<file path="src/rtl/mealy_seq_detector_pkg.sv">
// Shared constants and elaboration-time table builders for mealy_seq_detector.
// Tables are sized for the largest legal configuration and indexed sparsely.
package mealy_seq_pkg;

  localparam int unsigned SYM_W_MIN = 1;
  localparam int unsigned SYM_W_MAX = 4;
  localparam int unsigned DEPTH_MIN = 2;
  localparam int unsigned DEPTH_MAX = 16;

  typedef logic [DEPTH_MAX-1:0][4:0] fail_vec_t;
  typedef logic [DEPTH_MAX-1:0][(1 << SYM_W_MAX)-1:0][4:0] next_tbl_t;

  function automatic logic [3:0] sym_at(input logic [63:0] pat,
                                        input int unsigned i,
                                        input int unsigned sym_w);
    return 4'((pat >> (i * sym_w)) & ((64'd1 << sym_w) - 64'd1));
  endfunction

  // f[i]: longest proper prefix of P[0..i] that is also a suffix of it.
  function automatic fail_vec_t fail_fn(input logic [63:0] pat,
                                        input int unsigned depth,
                                        input int unsigned sym_w);
    fail_vec_t   f;
    int unsigned k;
    f = '0;
    k = 0;
    for (int unsigned i = 1; i < depth; i++) begin
      while (k > 0 && sym_at(pat, i, sym_w) != sym_at(pat, k, sym_w))
        k = 32'(f[4'(k - 1)]);
      if (sym_at(pat, i, sym_w) == sym_at(pat, k, sym_w))
        k = k + 1;
      f[4'(i)] = 5'(k);
    end
    return f;
  endfunction

  function automatic next_tbl_t next_fn(input logic [63:0] pat,
                                        input int unsigned depth,
                                        input int unsigned sym_w);
    next_tbl_t   t;
    fail_vec_t   f;
    int unsigned k;
    t = '0;
    f = fail_fn(pat, depth, sym_w);
    for (int unsigned s = 0; s < depth; s++) begin
      for (int unsigned sym = 0; sym < (32'd1 << sym_w); sym++) begin
        k = s;
        while (k > 0 && 4'(sym) != sym_at(pat, k, sym_w))
          k = 32'(f[4'(k - 1)]);
        t[4'(s)][4'(sym)] = (4'(sym) == sym_at(pat, k, sym_w)) ? 5'(k + 1) : 5'd0;
      end
    end
    return t;
  endfunction

endpackage

</file>
<file path="src/rtl/mealy_seq_detector_sat_counter.sv">
// Saturating up-counter with synchronous clear and active-low synchronous reset.
module mealy_sat_counter #(
  parameter int unsigned CNT_W = 8
) (
  input  logic             clk,
  input  logic             reset,
  input  logic             en,
  input  logic             clear,
  output logic [CNT_W-1:0] count
);

  always_ff @(posedge clk) begin
    if (!reset)
      count <= '0;
    else if (clear)
      count <= '0;
    else if (en && count != '1)
      count <= count + 1'b1;
  end

endmodule

</file>
<file path="src/rtl/mealy_seq_detector.sv">
// Parametrised Mealy sequence detector with KMP-style resume on overlap.
// Optional match counter and match_cnt port built when MEALY_SEQ_COUNT_EN is defined.
module mealy_seq_detector
  import mealy_seq_pkg::*;
#(
  parameter int unsigned              SYM_W   = 2,
  parameter int unsigned              DEPTH   = 4,
  parameter logic [DEPTH*SYM_W-1:0]   PATTERN = {2'b01, 2'b00, 2'b01, 2'b10},
  parameter bit                       OVERLAP = 1'b1,
  parameter int unsigned              CNT_W   = 8
) (
  input  logic                     clk,
  input  logic                     reset,
  input  logic                     in_valid,
  input  logic [SYM_W-1:0]         a,
  input  logic                     clear,
  output logic                     out,
  output logic [$clog2(DEPTH)-1:0] progress
`ifdef MEALY_SEQ_COUNT_EN
  ,
  output logic [CNT_W-1:0]         match_cnt
`endif
);

  localparam int unsigned PW = $clog2(DEPTH);

  if (SYM_W < SYM_W_MIN || SYM_W > SYM_W_MAX ||
      DEPTH < DEPTH_MIN || DEPTH > DEPTH_MAX || CNT_W < 1) begin : g_bad_param
    $error("mealy_seq_detector: SYM_W, DEPTH or CNT_W out of legal range");
  end

  localparam logic [63:0]       PAT_EXT  = 64'(PATTERN);
  localparam fail_vec_t         FAIL     = fail_fn(PAT_EXT, DEPTH, SYM_W);
  localparam next_tbl_t         NEXT     = next_fn(PAT_EXT, DEPTH, SYM_W);
  localparam logic [SYM_W-1:0]  LAST_SYM = PATTERN[(DEPTH-1)*SYM_W +: SYM_W];
  localparam logic [PW-1:0]     LAST_ST  = PW'(DEPTH - 1);
  localparam logic [PW-1:0]     RESUME   = OVERLAP ? PW'(FAIL[4'(DEPTH - 1)]) : '0;

  logic [PW-1:0] state;
  logic [PW-1:0] state_next;

  // The full-match entry of NEXT is never used; the match branch overrides it.
  always_comb begin
    state_next = state;
    out        = 1'b0;
    if (!reset || clear) begin
      state_next = '0;
    end else if (in_valid) begin
      if (state == LAST_ST && a == LAST_SYM) begin
        out        = 1'b1;
        state_next = RESUME;
      end else begin
        state_next = PW'(NEXT[4'(state)][4'(a)]);
      end
    end
  end

  always_ff @(posedge clk) begin
    if (!reset)
      state <= '0;
    else
      state <= state_next;
  end

  assign progress = state;

`ifdef MEALY_SEQ_COUNT_EN
  mealy_sat_counter #(
    .CNT_W (CNT_W)
  ) u_cnt (
    .clk   (clk),
    .reset (reset),
    .en    (out),
    .clear (clear),
    .count (match_cnt)
  );
`endif

endmodule

</file>
<file path="config.mk">
export PLATFORM = asap7
export DESIGN_NAME = mealy_seq_detector
export DESIGN_NICKNAME = d
export VERILOG_FILES = /design/src/rtl/mealy_seq_detector_pkg.sv /design/src/rtl/mealy_seq_detector_sat_counter.sv /design/src/rtl/mealy_seq_detector.sv
export SDC_FILE = /design/constraint.sdc
export NUM_CORES = 1
export LEC_CHECK = 0
export BUFFER_PORTS_ARGS = -buffer_cell BUFx2_ASAP7_75t_R
export CELL_PAD_IN_SITES_DETAIL_PLACEMENT = 1
export CELL_PAD_IN_SITES_GLOBAL_PLACEMENT = 2
export CORE_AREA = 2 2 6.1 6.3
export CORNER = BC
export DETAILED_ROUTE_END_ITERATION = 10
export DIE_AREA = 0 0 8.1 8.3
export PLACE_DENSITY = 0.49
export SETUP_SLACK_MARGIN = 20.0
export SLEW_MARGIN = 20
export SYNTH_ARGS = -nofsm -noshare
export SYNTH_HDL_FRONTEND = slang
export SYNTH_SLANG_ARGS = --single-unit
</file>
<file path="constraint.sdc">
# times in ps, capacitances in fF
create_clock -name clk -period 160 [get_ports clk]
set_clock_uncertainty 5 [all_clocks]
set_input_delay 24 -clock clk [delete_from_list [all_inputs] [get_ports clk]]
set_output_delay 24 -clock clk [all_outputs]
set_load 5 [all_outputs]
</file>
Word-level counts from Yosys, hierarchy flattened --
Index checks and enable logic that the tools add are counted.
Storage, ports and cells: flip-flop bits (word level) 2, output and inout bits 3
Cells by class: magnitude comparators 2, equal/unequal tests 2, mux-type cells 8, bitwise gates (word level) 1, reductions and logical operators 4
Operators by type and width (number):
- $bmux W80 S2 | 1
- $mux W20 | 1
- $bmux W5 S2 | 1
- $lt A2 B5 Y1 const B | 2
- $mux W2 | 2
- $mux W1 | 3
- $eq A2 B1 Y1 const B | 1
- $eq A2 B2 Y1 const B | 1
- $reduce_or A2 Y1 | 1
- $logic_and A1 B1 Y1 | 1
- $logic_not A1 Y1 | 1
- $logic_or A1 B1 Y1 | 1
- $not A1 Y1 | 1

Logic depth before layout (Yosys ltp) --
Gate-level depths: netlist of the first run.
word-level depth 5, gate-level depth with buffers 4, mapped depth without buffers 4

Worst setup path after synthesis of the first run --
OpenSTA, ideal clock, no wires.
path type register to output, from register state[0], in the netlist progress[0], to output port out, arrival time 118.7 ps, slack 12.3 ps, cell stages (with the launch flop) 4, buffers on the path 0, path through DFFHQNx1 > INVx4 > AND4x1 > AND4x1
Between the ends: cells in the longest elaborated chain, start to end 5
RTL lines:
- start, declared | line mealy_seq_detector.sv:39 | logic [PW-1:0] state;
- start signal, assigned | line mealy_seq_detector.sv:62 | state <= state_next;
- $eq A2 B2 Y1 | line mealy_seq_detector.sv:49 | if (state == LAST_ST && a == LAST_SYM) begin
- $logic_and A1 B1 Y1 | line mealy_seq_detector.sv:49
- $mux W1 | line mealy_seq_detector.sv:49
- $mux W1 | line mealy_seq_detector.sv:48 | end else if (in_valid) begin
- $mux W1 | line mealy_seq_detector.sv:46 | if (!reset || clear) begin
- end, declared | line mealy_seq_detector.sv:17 | output logic out,
Every way passes these cells.

Worst setup path after layout of the first run --
Ends and elaborated chain as after synthesis.

==> results of run 1 <==
## layout by cell type (no fill, tap or decap)
cell	synthesis	layout
AOI21x1	1	1
AND2x2	1	1
AND4x1	2	1
INVx2	1	1
DFFHQNx1	2	2
BUFx6f	0	4
AND3x1	1	1
AO21x1	1	1
AND4x2	0	1
INVx1	3	3
INVx4	1	1
NOR2x1	1	1
OR3x1	1	1
BUFx2	0	9
BUFx3	0	2
OA211x2	2	2
## repair_timing
action                                  in CTS  in global routing
setup buffers                                1                  2
pin swaps                                    1                  5
endpoints found under the setup margin       1                  2
resized for setup                            3                  5
gates cloned                                 0                  0
## metal layers
metal / vias up / routed length [um] / GRT usage (%)
M7: - / 0 / 0
M6: 0 / 0 / 0
M5: 0 / 12 / 1.93
M4: 14 / 2 / 0.660
M3: 14 / 35 / 2.97
M2: 110 / 16 / 1.34
M1: 88 / - / -
## how the worst min path moves through the flow
| stage | startpoint | endpoint | cells past startpoint |
|---|---|---|---|
| 4_1_cts | reset | progress[0]$_SDFFE_PP0P_ | 2 |
| 3_5_place_dp | reset | progress[0]$_SDFFE_PP0P_ | 2 |
| 6_report | reset | progress[0]$_SDFFE_PP0P_ | 2 |
| 3_3_place_gp | reset | progress[1]$_SDFFE_PP0P_ | 2 |
| 5_1_grt | reset | progress[0]$_SDFFE_PP0P_ | 2 |
| 2_1_floorplan | reset | progress[0]$_SDFFE_PP0P_ | 1 |
## power by group
group | total (mW) | internal [mW] | switching (mW)
sequential | 0.0197 | 0.0195 | 0.000267
combinational | 0.00976 | 0.00541 | 0.00435
clock | 0.0354 | 0.0245 | 0.0110
## final cells by class
type	instances	area [um2]	share of cell area, %
clock buffers	3	0.219	5.26
inverters	5	0.277	6.67
multi-input cells	10	1.01	24.2
flip-flops and latches	2	0.583	14.0
well taps	30	0.875	21.1
repair buffers	12	1.20	28.8
## metrics by stage
| stage | utilization (%) | area, um2 | worst slack (ps) | hold WS [ps] |
|---|---|---|---|---|
| detailed placement | 21.1 | 3.41 | 10.9 | 47.4 |
| global placement | 21.1 | 3.41 | 10.3 | 47.2 |
| global route | 25.7 | 4.16 | -16.2 | 20.9 |
| finish | 25.7 | 4.16 | -11.7 | 21.8 |
| floorplan | - | 1.87 | 14.3 | 32.9 |
| CTS | 23.4 | 3.79 | -10.2 | 21.4 |
## cell families (layout without fill, tap and decap cells)
| logic type | after synthesis | in the layout | synth area share (%) |
|---|---|---|---|
| flops | 2 | 2 | 31.5 |
| simple gates | 6 | 6 | 29.9 |
| compound gates | 4 | 4 | 23.6 |
| buf+inv | 5 | 20 | 15.0 |
==> out/results.tsv, run 1 <==
metric	value	unit
CP arrival	143	ps
maximum clock rate	5830	MHz
Ports	9	
synth cell count leaders	INVx1, AND4x1, DFFHQNx1, OA211x2	
CTS Buf Count	3	
Worst Max-Slew Pin Slew	30.6	ps
hold violation total from the final report	0	
RSZ-0062 raised after global routing	true	
FF-to-FF End	progress[1]$_SDFFE_PP0P_	
reg2reg path depth	6	
share of the synthesized area in the top cell type	31.5	%
clock latency on the worst-skew pair	25	ps
number of global-route vias before repair	236	
max reg flops	2	
DRC violations left	0	
CP Launch Point	progress[0]$_SDFFE_PP0P_	
Stages on worst setup path	4	
detailed-route wire length per cell	1.06	um
Worst-path clk slew	6	ps
Unique masters post-synth	12	
path type of the worst setup path	reg2out	
Post-CTS Hold Buffers	0	
outcome	complete, but fails checks	
number of buffers and inverters on the critical path	2	
Total Power	64.9	uW
Critical Path, Cell by Cell	INVx4 > AND4x1 > AND4x2 > BUFx6f	
Detailed Route WL	66	um
TritonCTS clock tree	done	
synthesis warning total	1	
max incr delay on CP	44	ps
TNS Setup	-11.7	ps
H-tree Lvls	1	
synth-to-layout area growth	124	%
failing checks	negative setup slack	
CP max stage cell	DFFHQNx1	
Final Cycle Share	107	%
ANT nets after route	0	
# rows	15	
r2r setup slk	16	ps
asr flop ratio synth	0	%
Crit path max-delay family	simple AND/OR/NAND/NOR gates	
Clock Sinks	2	
clock buffer depth	2	
sequential share of the synthesized area	31.5	%
starting DRC count in detailed routing	0	
Nets	40	
Setup crit end	out	
Min-Delay Path Class	in2reg	
power per cell area	15600	nW/um2
crit path time final	172	ps
Crit Path Max Fanout	2	
first-pass GRT wire length	105	um
Post-DP HPWL	51.9	um
Slew HR	90.4	%
share of cells above drive strength 1	65.6	%
GRT overflow	0	
syn nets	23	
port buffer count	8	
Max Slew Vio Count	0	
total number of vias	226	
Die Y	8.30	um
final non-filler cell total	62	
Max rail drop VDD	1.54	mV
R2R Path Start	progress[0]$_SDFFE_PP0P_	
most frequently used flop master after synthesis	DFFHQNx1	
Crit. End Element	output port	
Die X	8.10	um
WP data required	131	ps
die area	67.2	um2
Setup WS post-layout	-11.7	ps
placed cells	56	
Core Area	16.2	um2
post-synthesis cell area	1.85	um2
Antenna Cells	0	
clock tree root driver cell	BUFx2	
FF+latch count, synth	2	
final RePlAce weighted congestion	0.470	
largest net degree at the start of global routing	5	
top cells by area, synth	DFFHQNx1, OA211x2, AND4x1, INVx1, AOI21x1	
area leader, netlist	DFFHQNx1	
Initial Util	11.4	%
drt first pass iters	1	
synthesized area per cell	0.109	um2
Mapped Cells	17	
Overall Global Routing Usage	1.38	%
Static Leak	2.72	nW
top-count cell post-synth	INVx1	
crit path launch type	flop	
Layout fillers	99	
Via density	3.65	
max cap viols	0	
Final Setup Violations	1	
Note: power is estimated with default switching activity, not from simulation.
==> run 2, diff against run 1 <==
--- a/config.mk
+++ b/config.mk
@@ -5,14 +5,15 @@
 export SDC_FILE = /design/constraint.sdc
 export NUM_CORES = 1
 export LEC_CHECK = 0
+export ABC_AREA = 1
 export BUFFER_PORTS_ARGS = -buffer_cell BUFx2_ASAP7_75t_R
 export CELL_PAD_IN_SITES_DETAIL_PLACEMENT = 1
 export CELL_PAD_IN_SITES_GLOBAL_PLACEMENT = 2
-export CORE_AREA = 2 2 6.1 6.3
+export CORE_AREA = 1 1 5.1 5.3
 export CORNER = BC
 export DETAILED_ROUTE_END_ITERATION = 10
-export DIE_AREA = 0 0 8.1 8.3
-export PLACE_DENSITY = 0.49
+export DIE_AREA = 0 0 6.1 6.3
+export PLACE_DENSITY = 0.56
 export SETUP_SLACK_MARGIN = 20.0
 export SLEW_MARGIN = 20
 export SYNTH_ARGS = -nofsm -noshare
==> run 2 against run 1 <==
  * The flow now finishes without violations
  * Wire length is 17% lower
  * Clock-buffer cell count stayed put
  * Via count unchanged
  * Power increased by 11%
  * Synthesized area rose by 40%
  * Utilization is 3.0 points higher
  * Synthesized cell count grew 29%
  * Critical path type unchanged
  * Largest cell class is now multi-input combinational cells
==> out/results.tsv, run 2 <==
metric	value	unit
outcome	finished, final reports clean	
maximum clock rate	7050	MHz
r2r setup slk	31	ps
CTS Buf Count	3	
clock buffer depth	2	
Unique masters post-synth	13	
syn nets	28	
Min Hold Slack	14.5	ps
Crit. End Element	output port	
Worst-path clk slew	5	ps
synthesized area per cell	0.118	um2
Final Cycle Share	88.7	%
Critical Path, Cell by Cell	INVx5 > NAND2x2 > NOR3x1 > BUFx3	
Final Setup Violations	0	
RSZ-0062 raised after global routing	true	
number of global-route vias before repair	278	
most frequent cells in the layout	BUFx2, OAI21x1, BUFx3	
FF+latch count, synth	2	
top-count cell post-synth	OAI21x1	
ANT nets after route	0	
TritonCTS clock tree	done	
most common cell after layout, fill and taps aside	BUFx2	
pre-CTS WS	27.0	ps
WP data required	131	ps
GRT overflow	0	
Core Area	16.4	um2
final non-filler cell total	66	
sequential share of the synthesized area	22.5	%
share of the synthesized area in the top cell type	22.5	%
Detailed Route WL	55	um
Slew HR	88.8	%
Die X	6.10	um
Clock Sinks	2	
Worst Max-Slew Pin Slew	35.7	ps
total number of vias	226	
DRC violations left	0	
FF/Latch Area	0.612	um2
Min-Delay Path Class	in2reg	
Mapped Cells	22	
TNS Setup	0	ps
WHS Endpoint	progress[0]$_SDFFE_PP0P_	
Ports	9	
placed cell areas	4.05	um2
port buffer count	8	
max incr delay on CP	46	ps
Total Power	72.0	uW
first-pass GRT wire length	95	um
worst hold path cell count	3	
most frequently used flop master after synthesis	DFFHQNx1	
post-synthesis cell area	2.60	um2
final instance area	4.71	um2
crit path time final	142	ps
power per cell area	15300	nW/um2
die area	38.4	um2
max reg flops	2	
area of the multi-input gates	1.74	um2
Post-DP HPWL	45.7	um
Layout fillers	106	
area leader, netlist	DFFHQNx1	
asr flop ratio synth	0	%
crit path launch type	flop	
CP max stage cell	DFFHQNx2	
synth-to-layout area growth	81.5	%
largest net degree at the start of global routing	6	
final RePlAce weighted congestion	0.457	
Max Slew Vio Count	0	
HP Start	a[1]	
Die Y	6.30	um
share of cells above drive strength 1	61.1	%
Crit Path Max Fanout	2	
clock latency on the worst-skew pair	24	ps
Max rail drop VDD	1.70	mV
reg2reg path depth	5	
Via density	3.42	
FF-to-FF End	progress[0]$_SDFFE_PP0P_	
Post-CTS Hold Buffers	0	
synth cell count leaders	OAI21x1, NAND2x1	
Static Leak	2.63	nW
Setup WS post-layout	18.1	ps
Antenna Cells	0	
drt first pass iters	2	
# rows	15	
CP arrival	113	ps
Overall Global Routing Usage	2.11	%
detailed-route wire length per cell	0.833	um
hold violation total from the final report	0	
H-tree Lvls	1	
max cap viols	0	
R2R Path Start	progress[0]$_SDFFE_PP0P_	
post-layout util	28.7	%
Initial Util	15.8	%
placed cells	60	
clock tree root driver cell	BUFx2	
top cells by area, synth	DFFHQNx1, OAI21x1, NAND2x1, AOI21x1, NOR2x1	
path type of the worst setup path	reg2out	
starting DRC count in detailed routing	2	
synthesis warning total	1	
Nets	44	
[run 2: changes by cell type in the layout (fill, tap and decap cells not counted), sizes merged, moves of 2 or more]
cell   previous run  this run
NOR2              1         3
OAI21             0         4
NAND2             0         4
OA211             2         0
AND4              2         0
[run 2: cell type report]
class / count / area share [%]
Clock buffer: 3 / 4.64
Inverter: 5 / 7.12
Multi-Input combinational cell: 15 / 36.8
Sequential cell: 2 / 13.0
Tap cell: 30 / 18.6
Timing Repair Buffer: 11 / 19.8
[run 2: worst max-delay path by stage]
stage | slack [ps] | endpoint | from | cells past startpoint
floorplan | 38 | out | progress[0]$_SDFFE_PP0P_ | 3
detailed placement | 27 | out | progress[0]$_SDFFE_PP0P_ | 4
global placement | 28 | out | progress[0]$_SDFFE_PP0P_ | 4
global route | 14 | out | progress[0]$_SDFFE_PP0P_ | 4
finish | 18 | out | progress[0]$_SDFFE_PP0P_ | 4
CTS | 17 | out | progress[0]$_SDFFE_PP0P_ | 4
[run 2: what timing repair did]
item / CTS / global route
setup endpoints to repair: 1 / 2
setup buffers: 3 / 0
gates resized for setup: 4 / 3
cloned: 0 / 0
pin swaps: 1 / 0
[run 2: kinds of logic after synthesis]
logic type | count (synthesis) | share of synthesized area, %
and+or+nand+nor | 9 | 37.6
AOI/OAI and AO/OA | 6 | 27.0
buffers and inverters | 5 | 12.9
DFF | 2 | 22.5
[run 2: critical path: cells and delay by family, from the launching register on]
kind / cells / cell delay, ps
buffers and inverters: 2 / 26
flip-flops: 1 / 46
AND/OR/NAND/NOR: 2 / 16
[run 2: report_power, final]
| part | switching (mW) | internal [mW] | total, mW |
|---|---|---|---|
| clock network | 0.00982 | 0.0244 | 0.0343 |
| registers | 0.000922 | 0.0200 | 0.0209 |
| logic | 0.00972 | 0.00715 | 0.0169 |
[run 2: per-layer routing]
layer  track usage (%)  wire length (um)  vias to the layer above
M1                   -                 -                       97
M2                2.45                14                      111
M3                4.31                29                       11
M4                1.72                 6                        7
M5                1.96                 5                        0
M6                   0                 0                        0
M7                   0                 0                        -
==> run 3, diff against run 2 <==
--- a/config.mk
+++ b/config.mk
@@ -11,6 +11,7 @@
 export CELL_PAD_IN_SITES_GLOBAL_PLACEMENT = 2
 export CORE_AREA = 1 1 5.1 5.3
 export CORNER = BC
+export CTS_BUF_LIST = BUFx8_ASAP7_75t_R
 export DETAILED_ROUTE_END_ITERATION = 10
 export DIE_AREA = 0 0 6.1 6.3
 export PLACE_DENSITY = 0.56
==> run 3 against run 2 <==
  * Power increased by 87%
  * Register-to-register slack about the same
  * Via count rose by 5.3%
  * Global-route usage up 0.13 points
  * Utilization is 2.4 points higher
  * Critical path depth did not move
  * Worst hold slack worse by 6.2 ps
==> out/results.tsv, run 3 (synthesis gave the netlist of run 2 again) <==
metric	value	unit
grt M4 use	1.72	%
most frequent cells in the layout	BUFx2, BUFx3, OAI21x1, BUFx8	
Die X	6.10	um
CTS Buf Count	3	
crit path time final	148	ps
M4 routed WL	6	um
Via density	3.55	
starting DRC count in detailed routing	2	
Crit Path Max Fanout	2	
Crit. End Element	output port	
number of global-route vias before repair	281	
Min-Delay Path Class	in2reg	
TNS Setup	0	ps
Antenna Cells	0	
crit path launch type	flop	
Max rail drop VDD	3.59	mV
Static Leak	3.10	nW
path type of the worst setup path	reg2out	
Layout fillers	106	
Core Area	16.4	um2
Ports	9	
WP data required	131	ps
power per cell area	26400	nW/um2
largest net degree at the start of global routing	5	
detailed-route wire length per cell	0.881	um
Routed M2 length	16	um
synth-to-layout area growth	96.6	%
TritonCTS clock tree	done	
hold violation total from the final report	0	
max cap viols	0	
drt first pass iters	2	
Detailed Route WL	59	um
Nets	45	
Slew HR	91.2	%
maximum clock rate	6770	MHz
share of cells above drive strength 1	62.2	%
first-pass GRT wire length	101	um
Max Slew Vio Count	0	
Post-DP HPWL	45.7	um
GRT overflow	0	
clock buffer depth	2	
final RePlAce weighted congestion	0.457	
Clock Sinks	2	
busiest grt layer	M3	
H-tree Lvls	1	
RSZ-0062 raised after global routing	true	
ANT nets after route	0	
Worst Max-Slew Pin Slew	28.1	ps
Overall Global Routing Usage	2.25	%
most common cell after layout, fill and taps aside	BUFx2	
Final Cycle Share	92.3	%
Final Setup Violations	0	
M3 routed wirelength	31	um
CP arrival	119	ps
Initial Util	15.8	%
M3 GRT Util	4.80	%
Setup WS post-layout	12.3	ps
die area	38.4	um2
max reg flops	2	
grt M2 use	2.66	%
Post-CTS Hold Buffers	0	
Die Y	6.30	um
clock tree root driver cell	BUFx8	
DRC violations left	0	
pre-CTS WS	27.0	ps
Worst-path clk slew	6	ps
port buffer count	8	
r2r setup slk	30	ps
outcome	finished, final reports clean	
total number of vias	238	
clock latency on the worst-skew pair	30	ps
# rows	15	
==> run 3: area by class of cell <==
cell class                      instances  area (um2)  share of cell area, %
Clock buffer                            3       0.525                   10.3
Inverter                                5       0.335                   6.57
Multi-Input combinational cell         15        1.74                   34.0
Sequential cell                         2       0.612                   12.0
Tap cell                               30       0.875                   17.1
Timing Repair Buffer                   12        1.02                   20.0
==> run 3: path summary, 6_finish.rpt <==
check / endpoint / cells after the start / startpoint
setup / recovery: out / 4 / progress[0]$_SDFFE_PP0P_
hold / removal: progress[0]$_SDFFE_PP0P_ / 3 / a[1]
setup reg to reg: progress[0]$_SDFFE_PP0P_ / 5 / progress[0]$_SDFFE_PP0P_
hold reg to reg: progress[1]$_SDFFE_PP0P_ / 4 / progress[1]$_SDFFE_PP0P_
==> run 3: repair_timing <==
action | in CTS | in global routing
setup buffers | 4 | 0
resized for setup | 7 | 0
gates cloned | 0 | 0
endpoints found under the setup margin | 3 | 2
pin swaps | 1 | 0
==> run 3: critical path, cell delays in order, from the launching register on <==
cell,delay (ps)
DFFHQNx2,46
INVx5,7
NAND2x2,8
NOR3x1,9
BUFx3,18
==> run 3: routing by layer <==
metal	vias to the layer above	share of wire (%)
M7	-	0
M6	0	0
M3	11	53
M2	121	27
M5	0	8.5
M4	7	10
M1	99	-
==> run 3: metrics by stage <==
| step | instance area, um2 | hold slack (ps) | utilization [%] | power (mW) | std cells |
|---|---|---|---|---|---|
| after detailed placement | 4.05 | 38.5 | 24.7 | 0.0354 | 60 |
| after global placement | 4.05 | 38.8 | 24.7 | 0.0353 | 60 |
| final | 5.10 | 8.30 | 31.1 | 0.135 | 67 |
| after floorplan | 2.60 | 21.7 | - | 0.0297 | 22 |
| after CTS | 5.10 | 8.53 | 31.1 | 0.136 | 67 |
| after global routing | 5.10 | 8.84 | 31.1 | 0.138 | 67 |
==> run 3: where the power goes <==
group	total (mW)	switching, mW	internal [mW]
sequential	0.0207	0.000799	0.0199
clock	0.0966	0.0125	0.0841
combinational	0.0172	0.00991	0.00731
total	0.135	0.0232	0.111
